**config.mk**
```make
export PLATFORM = ihp-sg13g2
export DESIGN_NAME = imem_loader_flat
export DESIGN_NICKNAME = d
export VERILOG_FILES = /design/src/rtl/imem_loader_if.sv /design/src/rtl/imem_loader.sv /design/src/flat_wrapper.sv
export SDC_FILE = /design/constraint.sdc
export NUM_CORES = 1
export LEC_CHECK = 0
export ABC_AREA = 0
export BUFFER_PORTS_ARGS = -buffer_cell sg13g2_buf_2
export CAP_MARGIN = 0
export CORE_MARGIN = 25
export CORE_UTILIZATION = 25
export CTS_BUF_LIST = sg13g2_buf_4 sg13g2_buf_8
export DETAILED_ROUTE_END_ITERATION = 10
export GPL_TIMING_DRIVEN = 0
export PLACE_DENSITY = 0.41
export SETUP_SLACK_MARGIN = 0.3
export SYNTH_ARGS = -nofsm -noshare
export SYNTH_HDL_FRONTEND = slang
export SYNTH_SLANG_ARGS = --single-unit
```
**constraint.sdc**
```tcl
create_clock -name clk -period 3.15 [get_ports clk]
set_clock_uncertainty 0.05 [all_clocks]
set_input_delay 0.315 -clock clk [delete_from_list [all_inputs] [get_ports clk]]
set_output_delay 0.315 -clock clk [all_outputs]
set_load 0.01 [all_outputs]
```
**src/rtl/imem_loader_if.sv**
```systemverilog
// -----------------------------------------------------------------------------
// imem_loader_if
// Bundles the host byte link and the instruction-memory write port used by
// imem_loader.
//   start       - one-cycle load request (host -> loader)
//   byte_valid  - byte_data valid this cycle (host -> loader)
//   byte_data   - stream byte (host -> loader)
//   byte_ready  - loader accepts a byte this cycle (loader -> host)
//   we          - instruction-memory write strobe, one cycle per word
//   waddr       - word-aligned byte address of the word being written
//   wdata       - instruction word being written
//   busy        - load in progress
//   done        - last load finished with matching checksum (level)
//   err         - last load failed (level)
//   cpu_hold    - CPU must stall and keep the instruction ROM disabled
// -----------------------------------------------------------------------------
interface imem_loader_if;
    logic        start;
    logic        byte_valid;
    logic [7:0]  byte_data;
    logic        byte_ready;
    logic        we;
    logic [31:0] waddr;
    logic [31:0] wdata;
    logic        busy;
    logic        done;
    logic        err;
    logic        cpu_hold;

    // Host / stimulus side.
    modport master (
        output start, byte_valid, byte_data,
        input  byte_ready, we, waddr, wdata, busy, done, err, cpu_hold
    );

    // Loader side.
    modport slave (
        input  start, byte_valid, byte_data,
        output byte_ready, we, waddr, wdata, busy, done, err, cpu_hold
    );
endinterface

```
**src/rtl/imem_loader.sv**
```systemverilog
// -----------------------------------------------------------------------------
// imem_loader
// Boot-time instruction-memory writer. Receives LEN_HI, LEN_LO (big-endian
// word count N), N*4 data bytes (each word MSB first) and a checksum byte
// (8-bit sum of the data bytes). Each assembled word is written to waddr =
// index*4 starting at 0. The CPU is held off until the image has loaded and
// its checksum has matched.
// Ports:
//   clk  - system clock
//   rst  - synchronous, active-high reset
//   bus  - imem_loader_if.slave (byte link, write port, status)
// Parameter:
//   DEPTH - instruction-memory depth in words; largest legal word count
// -----------------------------------------------------------------------------
module imem_loader #(
    parameter int DEPTH = 1024
) (
    input  logic          clk,
    input  logic          rst,
    imem_loader_if.slave  bus
);
    // One extra bit so the index can represent N = DEPTH.
    localparam int IDX_W = $clog2(DEPTH) + 1;

    typedef enum logic [2:0] {
        IDLE, LEN_HI, LEN_LO, DATA, CHK, DONE, ERR
    } state_e;

    // Status flags as a function of the state they will take effect in:
    // {byte_ready, busy, done, err, cpu_hold}.
    function automatic logic [4:0] flags_of(state_e s);
        case (s)
            LEN_HI, LEN_LO, DATA, CHK: flags_of = 5'b11001;
            DONE:                      flags_of = 5'b00100;
            ERR:                       flags_of = 5'b00011;
            default:                   flags_of = 5'b00001;
        endcase
    endfunction

    state_e             state_q, state_d;
    logic [4:0]         flags_q;
    logic [15:0]        len_q;
    logic [IDX_W-1:0]   idx_q;
    logic [1:0]         cnt_q;
    logic [23:0]        asm_q;    // first three bytes of the current word
    logic [7:0]         sum_q;
    logic               we_q;
    logic [31:0]        waddr_q;
    logic [31:0]        wdata_q;

    logic               accept;
    logic [15:0]        len_in;
    logic               last_word;

    assign accept    = bus.byte_valid && flags_q[4];
    assign len_in    = {len_q[15:8], bus.byte_data};
    assign last_word = (16'(idx_q) + 16'd1) == len_q;

    // Next-state logic.
    always_comb begin
        // NOTE: default assignment first so every path drives state_d and no latch is inferred.
        state_d = state_q;
        case (state_q)
            IDLE, DONE, ERR: if (bus.start) state_d = LEN_HI;
            LEN_HI:          if (accept) state_d = LEN_LO;
            LEN_LO: begin
                if (accept) begin
                    if (len_in > 16'(DEPTH))  state_d = ERR;
                    else if (len_in == 16'd0) state_d = CHK;
                    else                      state_d = DATA;
                end
            end
            DATA:            if (accept && cnt_q == 2'd3 && last_word) state_d = CHK;
            CHK:             if (accept) state_d = (bus.byte_data == sum_q) ? DONE : ERR;
            default:         state_d = IDLE;
        endcase
    end

    always_ff @(posedge clk) begin
        if (rst) begin
            state_q <= IDLE;
            flags_q <= flags_of(IDLE);
            len_q   <= '0;
            idx_q   <= '0;
            cnt_q   <= '0;
            asm_q   <= '0;
            sum_q   <= '0;
            we_q    <= 1'b0;
            waddr_q <= '0;
            wdata_q <= '0;
        end else begin
            // NOTE: non-blocking assignments so every register samples pre-edge values.
            state_q <= state_d;
            // Flags registered from the next state so they line up with it.
            flags_q <= flags_of(state_d);
            we_q    <= 1'b0;
            case (state_q)
                IDLE, DONE, ERR: begin
                    if (bus.start) begin
                        idx_q <= '0;
                        cnt_q <= '0;
                        sum_q <= '0;
                    end
                end
                LEN_HI: if (accept) len_q[15:8] <= bus.byte_data;
                LEN_LO: if (accept) len_q[7:0]  <= bus.byte_data;
                DATA: begin
                    if (accept) begin
                        asm_q <= {asm_q[15:0], bus.byte_data};
                        sum_q <= sum_q + bus.byte_data;
                        cnt_q <= cnt_q + 2'd1;
                        if (cnt_q == 2'd3) begin
                            wdata_q <= {asm_q, bus.byte_data};
                            waddr_q <= 32'({idx_q, 2'b00});
                            we_q    <= 1'b1;
                            idx_q   <= idx_q + 1'b1;
                        end
                    end
                end
                default: ;
            endcase
        end
    end

    assign bus.byte_ready = flags_q[4];
    assign bus.busy       = flags_q[3];
    assign bus.done       = flags_q[2];
    assign bus.err        = flags_q[1];
    assign bus.cpu_hold   = flags_q[0];
    assign bus.we         = we_q;
    assign bus.waddr      = waddr_q;
    assign bus.wdata      = wdata_q;
endmodule

```
**src/flat_wrapper.sv**
```systemverilog
// flat-port wrapper written by rule: the top's interface ports become plain ports
module imem_loader_flat 
#(
    parameter int DEPTH = 1024
)
  (clk, rst, bus_start, bus_byte_valid, bus_byte_data, bus_byte_ready, bus_we, bus_waddr, bus_wdata, bus_busy, bus_done, bus_err, bus_cpu_hold);
  imem_loader_if bus_i ();
  input  logic clk;
  input  logic rst;
  input wire logic [$bits(bus_i.start)-1:0] bus_start;
  input wire logic [$bits(bus_i.byte_valid)-1:0] bus_byte_valid;
  input wire logic [$bits(bus_i.byte_data)-1:0] bus_byte_data;
  output wire logic [$bits(bus_i.byte_ready)-1:0] bus_byte_ready;
  output wire logic [$bits(bus_i.we)-1:0] bus_we;
  output wire logic [$bits(bus_i.waddr)-1:0] bus_waddr;
  output wire logic [$bits(bus_i.wdata)-1:0] bus_wdata;
  output wire logic [$bits(bus_i.busy)-1:0] bus_busy;
  output wire logic [$bits(bus_i.done)-1:0] bus_done;
  output wire logic [$bits(bus_i.err)-1:0] bus_err;
  output wire logic [$bits(bus_i.cpu_hold)-1:0] bus_cpu_hold;
  assign bus_i.start = bus_start;
  assign bus_i.byte_valid = bus_byte_valid;
  assign bus_i.byte_data = bus_byte_data;
  assign bus_byte_ready = bus_i.byte_ready;
  assign bus_we = bus_i.we;
  assign bus_waddr = bus_i.waddr;
  assign bus_wdata = bus_i.wdata;
  assign bus_busy = bus_i.busy;
  assign bus_done = bus_i.done;
  assign bus_err = bus_i.err;
  assign bus_cpu_hold = bus_i.cpu_hold;
  imem_loader #(.DEPTH(DEPTH)) u_core (.clk(clk), .rst(rst), .bus(bus_i));
endmodule
```
; ---- After elaboration in Yosys (flattened, before gate mapping)
; Index checks and enable logic that the tools add are counted.
[totals]
regBits = 113
out_inout_bits = 70
word_cells = 72
[classes]
add_sub_neg = 4
n_lt_le_gt_ge = 1
n_eq_ne = 18
muxes = 21
bitwise = 2
n_reduce_logical = 15
[op_table]
columns = operator, count
row1 = $mux W11, 3
row2 = $pmux W11 S2, 1
row3 = $mux W3, 7
row4 = $eq A3 B3 Y1 const B, 6
row5 = $eq A16 B16 Y1, 1
row6 = $gt A16 B11 Y1 const B, 1
row7 = $logic_not A16 Y1, 1
row8 = $mux W8, 2
row9 = $pmux W8 S2, 1
row10 = $pmux W3 S5, 1
row11 = $pmux W5 S3, 1
row12 = $add A11 B1 Y12 const B, 1
row13 = $eq A3 B2 Y1 const B, 4
row14 = $add A11 B1 Y11 const B, 1
row15 = $add A8 B8 Y8, 1
row16 = $eq A8 B8 Y1, 1
row17 = $eq A3 B1 Y1 const B, 2
row18 = $mux W2, 3
row19 = $reduce_and A2 Y1, 3
row20 = $reduce_and A3 Y1, 2
row21 = $reduce_or A3 Y1, 2
row22 = $ne A2 B1 Y1 const B, 2
row23 = $pmux W2 S2, 1
row24 = $reduce_and A4 Y1, 1
row25 = other kinds (9), 12

; ---- Logic depth before layout (Yosys ltp)
; Gate-level depths: netlist of run 1.
[depth]
word_depth = 8
ltp_mapped = 10

; ---- Least setup slack after synthesis of run 1
; No wires, ideal clock.
[synth_timing]
path_kind = reg2reg
startpoint = reg u_core.idx_q[2]
endpoint = reg u_core.flags_q[1]
setup_time_ps = 138
arrival_time_ps = 1523
required_ps = 2962
path_slack_ps = 1439
stages_incl_launch_ff = 11
synth_period_minus_slack_ps = 1711
cell_sequence = dfrbpq_1 -> buf_8 -> and4_1 -> buf_8 -> and3_1 -> buf_8 -> nand3_1 -> mux2_1 -> or4_1 -> or4_2 -> a221oi_1
[synth_via]
elab_chain_len = 8
[synth_rtl]
columns = item, line
row1 = start: declaration, imem_loader.sv:43  ; logic [IDX_W-1:0] idx_q;
row2 = start signal: assignment, imem_loader.sv:116  ; idx_q <= idx_q + 1'b1;
row3 = $add A11 B1 Y12 (*), imem_loader.sv:57  ; assign last_word = (16'(idx_q) + 16'd1) == len_q;
row4 = $eq A16 B16 Y1 (*), imem_loader.sv:57
row5 = $logic_and A1 B1 Y1 (*), imem_loader.sv:73  ; DATA: if (accept && cnt_q == 2'd3 && last_word) state_d = CHK;
row6 = $mux W3 (*), imem_loader.sv:73
row7 = $pmux W3 S5 (*), imem_loader.sv:63  ; case (state_q)
row8 = "$eq A3 B1 Y1, or another cell as far along", imem_loader.sv:32  ; case (s)
row9 = $reduce_or A4 Y1, imem_loader.sv:32
row10 = $pmux W5 S3 (*), imem_loader.sv:32
row11 = end signal: assignment, imem_loader.sv:82  ; flags_q <= flags_of(IDLE);
row12 = end signal: assignment, imem_loader.sv:95  ; flags_q <= flags_of(state_d);
row13 = end: declaration, imem_loader.sv:41  ; logic [4:0] flags_q;
; Mark *: on every way between the ends. The rest lies on a longest branch, timed or not.
; A chain may end at the register's enable or synchronous reset.

; ---- Final worst setup path of run 1
[layout_timing]
startpoint = reg u_core.state_q[0]
endpoint = reg u_core.idx_q[3]
[layout_via]
elab_chain_len = 4
[layout_rtl]
columns = item, line
row1 = start: declaration, imem_loader.sv:40  ; state_e state_q, state_d;
row2 = start signal: assignment, imem_loader.sv:93  ; state_q <= state_d;
row3 = $eq A3 B3 Y1 / $logic_not A3 Y1 (equally long branches), imem_loader.sv:97  ; case (state_q)
row4 = $reduce_or A3 Y1, imem_loader.sv:97
row5 = $ne A2 B2 Y1 (no source line) / $reduce_bool A2 Y1 (equally long branches), n/a
row6 = $reduce_and A4 Y1 (no source line), n/a
; Several ways; a longest one is shown, not always the timed one.

==> impl_metrics.json, run 1 <==
{
  "grt_overflow": 0,
  "core_area_sq_um": 42500,
  "violations": "max-fanout violations",
  "yosysSeqAreaShare_pct": 50.2,
  "switchingPower_mw": 0.445,
  "fin_ws_ns": 1.02,
  "timing.slew.headroom_pct": 81.1,
  "reg2reg_setup_slack_ns": 1.02,
  "combPwrFrac_pct": 4.3,
  "whs_endpoint": "u_core.bus.wdata[0]",
  "leakagePower_nw": 1860,
  "p_per_area_nw_per_um2": 214,
  "synth-main-ff-cell": "dfrbpq_1",
  "antenna_found_initial": 0,
  "irDropWorstVdd_mv": 13.4,
  "critPathLaunchType": "flip-flop",
  "cp_max_fo": 8,
  "metal4WireLength_um": 310,
  "synth_top_cell_area_share_pct": 50.2,
  "fp-row-count": 54,
  "finalHoldViolations": 0,
  "status": "finished with violations",
  "worstPathArrival_ns": 2.19,
  "die_h_um": 259,
  "vias": 5059,
  "regArea_sq_um": 5490,
  "synth_area_sq_um": 10900,
  "intPower_mw": 2.35,
  "antenna_left": 0,
  "initial_utilization_pct": 25.7,
  "yosys-top-cells-area": "dfrbpq_1 (50%), nand2_1 (12%), a21oi_1 (9.0%)",
  "rsz0062_at_grt": "no",
  "placed_cells": 946,
  "die_w_um": 259,
  "worstSetupPathType": "flip-flop to flip-flop",
  "syn_inst": 715,
  "period_needed_ns": 2.13,
  "multi_input_area_sq_um": 4550,
  "clockPowerShare_pct": 26.9,
  "clk_path_buf_depth": 2,
  "synthDistinctLibCells": 32,
  "hold_path_depth": 3,
  "initialDrtViolationCount": 164,
  "fin_setup_tns_ns": 0,
  "cp-end-kind": "flip-flop",
  "wl_metal2_um": 13200,
  "wl_metal3_um": 12100,
  "cts_buffers": 17,
  "finalWirelength_um": 25600,
  "clk_pin_slew_ns": 0.04,
  "placedInstanceArea_sq_um": 12700,
  "grt_max_degree": 17,
  "dieArea_sq_um": 67100,
  "r2r_start": "u_core.state_q[0]",
  "stdcell_area_sq_um": 13100,
  "io_pins": 82,
  "grt_pass1_wl_um": 38800,
  "drive_above_1_share_pct": 8.83,
  "r2r-end": "u_core.idx_q[3]",
  "diodes": 0,
  "gp_congestion": 0.479,
  "htree_levels": 4,
  "grt_use_total_pct": 5.23,
  "nNetsFinal": 977,
  "seqPwrFrac_pct": 68.8,
  "drv_fanout": 1,
  "setup_violations": 0,
  "tap_cells": 0,
  "synth-warning-count": 1,
  "worst_r2r_path_depth": 13,
  "hpwl_um": 20500,
  "avgSynthCellArea_sq_um": 15.3,
  "cp.required_ns": 3.22,
  "postCtsSetupBuffers": 0,
  "cts_sinks": 112,
  "final_max_slew_viol_count": 0,
  "postCtsResizedCells": 0,
  "cts_tree": "built",
  "drc": 0,
  "root_buffer": "buf_8",
  "timing.fmax_ghz": 0.471,
  "grt_pass1_vias": 5415,
  "cts_hold_buf": 0,
  "routed_via_density": 5.25,
  "hold_path_class": "primary input to flip-flop",
  "post-route-period-util_pct": 67.5,
  "ys_ff_latch": 112,
  "dp_worst_setup_slack_ns": 0.943,
  "worstMarginPinSlew_ns": 0.474,
  "clk_latency_ns": 0.24,
  "p_sw_share_pct": 15.9,
  "area.growth.synth_to_final_pct": 19.9,
  "first_pass_iters": 4,
  "io_buffers": 54,
  "fill_cells": 2925,
  "finalNonFillerCells": 963,
  "maxCapViolations": 0,
  "hold_start": "bus_byte_data[0]",
  "routedWlPerCell_um": 26.6,
  "post-synth-top-area-cell": "dfrbpq_1"
}
[cell usage in the layout (no fill, tap or decap), types with 7 or more instances in the layout]
master / netlist / final
a221oi_1: 8 / 8
nor2_1: 32 / 32
a21o_1: 13 / 13
mux2_1: 7 / 7
tiehi: 1 / 112
buf_1: 74 / 120
o21ai_1: 26 / 26
buf_2: 3 / 57
inv_1: 18 / 18
nand2_1: 187 / 187
dfrbpq_1: 112 / 112
nand2b_1: 8 / 8
a21oi_1: 108 / 108
xor2_1: 14 / 14
tielo: 1 / 21
a22oi_1: 7 / 7
xnor2_1: 13 / 13
nor4_1: 9 / 9
or2_1: 11 / 11
nand4_1: 8 / 8
buf_8: 9 / 26
nor3_1: 11 / 11
[metal layers]
layer | vias to the layer above | global-route usage, % | share of wire (%)
Metal5 | - | 0 | 0.012
Metal4 | 2 | 0 | 1.2
Metal3 | 34 | 9.10 | 47
Metal2 | 2213 | 12.1 | 51
Metal1 | 2810 | - | -
[logic make-up (layout without fill, tap and decap cells)]
logic type	count (synthesis)	after routing	share of synthesized area [%]
compound gates	162	162	14.4
xor+xnor	27	27	3.59
buf+inv	104	221	8.00
flops	112	112	50.2
mux	7	7	1.16
other cells	2	133	0.133
simple gates	301	301	22.5
[power groups by stage]
stage | Sequential (mW) | Combinational (mW) | Clock, mW
after floorplan | 1.95 | 0.0770 | 0
after global placement | 1.95 | 0.110 | 0
after detailed placement | 1.95 | 0.119 | 0
after CTS | 1.93 | 0.120 | 0.783
after global routing | 1.92 | 0.138 | 0.834
final | 1.93 | 0.120 | 0.754
[worst max path at each step]
stage | startpoint | endpoint | slack (ns)
2_1_floorplan | u_core.idx_q[2] | u_core.flags_q[1] | 1.44
3_3_place_gp | bus_byte_data[2] | u_core.sum_q[5] | 1.08
3_5_place_dp | bus_byte_valid | u_core.asm_q[15] | 0.94
4_1_cts | u_core.state_q[2] | u_core.idx_q[3] | 1.03
5_1_grt | u_core.state_q[0] | u_core.idx_q[3] | 0.81
6_report | u_core.state_q[0] | u_core.idx_q[3] | 1.02
[sequential cells by signal, summed over array words and instances, names as in the netlist]
name              flops
u_core.bus.wdata     32
u_core.asm_q         24
u_core.len_q         16
u_core.bus.waddr     11
u_core.idx_q         11
u_core.sum_q          8
u_core.flags_q        4
u_core.state_q        3
u_core.cnt_q          2
u_core.bus.we         1
[worst max-delay path, cell delays in order, from the launching register on]
cell,delay (ns)
dfrbpq_1,0.19
buf_1,0.11
buf_1,0.17
nor2b_1,0.18
nor3_1,0.06
a22oi_1,0.11
buf_2,0.12
buf_1,0.21
a21o_1,0.18
and2_1,0.11
buf_1,0.08
buf_1,0.20
a21o_1,0.13
a21o_1,0.10
[cell type report]
cell class / count / share of cell area, %
multi-input cells: 497 / 34.7
plain buffers: 86 / 5.93
repair buffers: 100 / 6.29
inverters: 18 / 0.748
tie cells: 133 / 7.37
flip-flops and latches: 112 / 41.9
clock buffers: 17 / 3.06
[per-stage QoR]
stage                     power [mW]  utilization [%]  hold WS (ns)
after floorplan                 2.02                -         0.212
after global placement          2.06             29.1         0.229
after detailed placement        2.07             29.9         0.230
after CTS                       2.83             30.8         0.197
after global routing            2.90             30.8         0.198
final                           2.80             30.8         0.223
[synth_stat cells, drive strengths merged (7+ instances only)]
cell	instances
inv	18
xor2	14
nand2	187
nor4	10
o21ai	26
a21o	13
a22oi	7
nor2	32
mux2	7
dfrbpq	112
nand2b	8
or2	11
a21oi	108
nand4	8
xnor2	13
buf	86
nor3	11
a221oi	8
Power figures use the tool's default switching activity.
==> inputs of run 2 (changes only) <==
PLACE_DENSITY = 0.42   (was 0.41)
clock period = 1.72 ns   (was 3.15 ns; I/O delays follow)
==> impl_metrics.json, run 2 (synthesis gave the netlist of run 1 again) <==
{
  "clockPowerShare_pct": 26.6,
  "io_pins": 82,
  "grt_pass1_wl_um": 39100,
  "grt_use_total_pct": 5.23,
  "largest_reg_flops": 32,
  "routedWlPerCell_um": 25.7,
  "grt_pass1_vias": 5637,
  "antenna_left": 0,
  "worst_r2r_path_depth": 11,
  "io_buffers": 54,
  "finalWirelength_um": 26100,
  "hpwl_um": 20300,
  "cts_buffers": 17,
  "intPower_mw": 4.35,
  "worst_path_most_repeated_cell": "buf_8",
  "hold_path_depth": 3,
  "tap_cells": 0,
  "post-route-period-util_pct": 102,
  "stdcell_area_sq_um": 14300,
  "die_w_um": 259,
  "placed_cells": 946,
  "drv_fanout": 1,
  "clk_latency_ns": 0.24,
  "antenna_found_initial": 0,
  "root_buffer": "buf_8",
  "timing.critical_path.cells": "buf_8, and4_1, buf_8, and3_1, buf_8, xnor2_1, nand4_1, or4_1, or4_2, buf_1, a21o_1",
  "gp_congestion": 0.479,
  "reg2reg_setup_slack_ns": -0.03,
  "hold_start": "bus_byte_data[5]",
  "critPathLaunchType": "flip-flop",
  "cts_hold_buf": 0,
  "p_sw_share_pct": 15.9,
  "nNetsFinal": 1030,
  "finalHoldViolations": 0,
  "dieArea_sq_um": 67100,
  "drc": 0,
  "htree_levels": 4,
  "power_mw": 5.17,
  "irDropWorstVdd_mv": 15.3,
  "seqPwrFrac_pct": 68.3,
  "violations": "max-fanout violations, negative setup slack",
  "cp.required_ns": 1.80,
  "timing.fmax_ghz": 0.570,
  "cts_sinks": 112,
  "die_h_um": 259,
  "final_common_cell": "nand2_1",
  "timing.slew.headroom_pct": 89.5,
  "switchingPower_mw": 0.822,
  "setup_violations": 3,
  "slowest_stage": "or4_1",
  "maxCapViolations": 0,
  "finalNonFillerCells": 1016,
  "diodes": 0,
  "worstSetupPathType": "flip-flop to flip-flop",
  "core_area_sq_um": 42500,
  "leakagePower_nw": 1810,
  "grt_overflow": 0,
  "cts_tree": "built",
  "final_cell_mix": "nand2_1 (184), tiehi (112), buf_1 (107)",
  "area.growth.synth_to_final_pct": 30.9,
  "fin_ws_ns": -0.0333,
  "cpLargestDelayFamily": "simple AND/OR/NAND/NOR gates",
  "worstPathArrival_ns": 1.83,
  "clk_pin_slew_ns": 0.04,
  "drive_above_1_share_pct": 17.8,
  "vias": 5293,
  "first_pass_iters": 4,
  "rsz0062_at_grt": "yes",
  "routed_via_density": 5.21,
  "whs_endpoint": "u_core.bus.wdata[5]",
  "initialDrtViolationCount": 179,
  "combPwrFrac_pct": 5.1,
  "crit_buf_inv": 4,
  "hold_path_class": "primary input to flip-flop",
  "cp_max_fo": 4,
  "r2r-end": "u_core.flags_q[0]",
  "cp_slowest_stage_delay_ns": 0.27,
  "worstMarginPinSlew_ns": 0.264,
  "placedInstanceArea_sq_um": 12700,
  "cp-end-kind": "flip-flop",
  "final_max_slew_viol_count": 0,
  "initial_utilization_pct": 25.7,
  "r2r_start": "u_core.idx_q[2]",
  "status": "finished with violations",
  "grt_max_degree": 17,
  "fp-row-count": 54,
  "period_needed_ns": 1.75,
  "clk_path_buf_depth": 2,
  "p_per_area_nw_per_um2": 362
}
## run 2: cell type report
| class | instances | area, sq um |
|---|---|---|
| Clock buffer | 17 | 401 |
| Multi-Input combinational cell | 497 | 4680 |
| Fill cell | 2901 | 28200 |
| Buffer | 86 | 991 |
| Sequential cell | 112 | 5500 |
| Inverter | 18 | 105 |
| Timing Repair Buffer | 153 | 1670 |
| Tie cell | 133 | 965 |
## run 2: power groups by stage
stage          sequential [mW]  clock, mW  combinational, mW
3_3_place_gp              3.57          0              0.200
5_1_grt                   3.53       1.52              0.297
3_5_place_dp              3.57          0              0.216
2_1_floorplan             3.57          0              0.141
4_1_cts                   3.53       1.43              0.240
6_report                  3.53       1.38              0.263
## run 2: metal layers
metal / track usage [%] / vias to the layer above / wire length [um]
Metal2: 12.5 / 2332 / 13700
Metal1: - / 2927 / -
Metal3: 8.81 / 34 / 12100
Metal5: 0 / - / 0
Metal4: 0 / 0 / 308
## run 2: metrics by stage
stage | TNS [ns] | worst slack, ns | utilization [%] | hold slack, ns
2_1_floorplan | 0 | 0.0524 | - | 0.212
3_3_place_gp | -3.29 | -0.219 | 29.1 | 0.231
3_5_place_dp | -10.13 | -0.368 | 29.9 | 0.230
4_1_cts | -0.0818 | -0.0551 | 32.3 | 0.0643
5_1_grt | -0.411 | -0.126 | 33.6 | 0.0687
6_report | -0.0641 | -0.0333 | 33.6 | 0.0805
## run 2: timing repair
action,in CTS,in global routing
gates cloned,0,0
pin swaps,22,24
hold endpoints to repair,0,0
setup buffers,34,19
endpoints found under the setup margin,100,88
gates resized for setup,95,64
## run 2: tightest hold or removal path, delay by kind of cell
family / cells / cell delay [ns]
buffers and inverters: 1 / 0.08
AO/OA/AOI/OAI: 1 / 0.05
AND/OR/NAND/NOR: 1 / 0.04
## run 2: how the worst max path moves through the flow
stage | startpoint | cells past startpoint | end
after floorplan | u_core.idx_q[0] | 10 | u_core.flags_q[1]
after global placement | bus_byte_data[2] | 9 | u_core.flags_q[3]
after detailed placement | bus_byte_valid | 11 | u_core.asm_q[15]
after CTS | u_core.idx_q[2] | 10 | u_core.flags_q[1]
after global routing | u_core.idx_q[2] | 10 | u_core.flags_q[1]
final | u_core.idx_q[2] | 11 | u_core.flags_q[0]
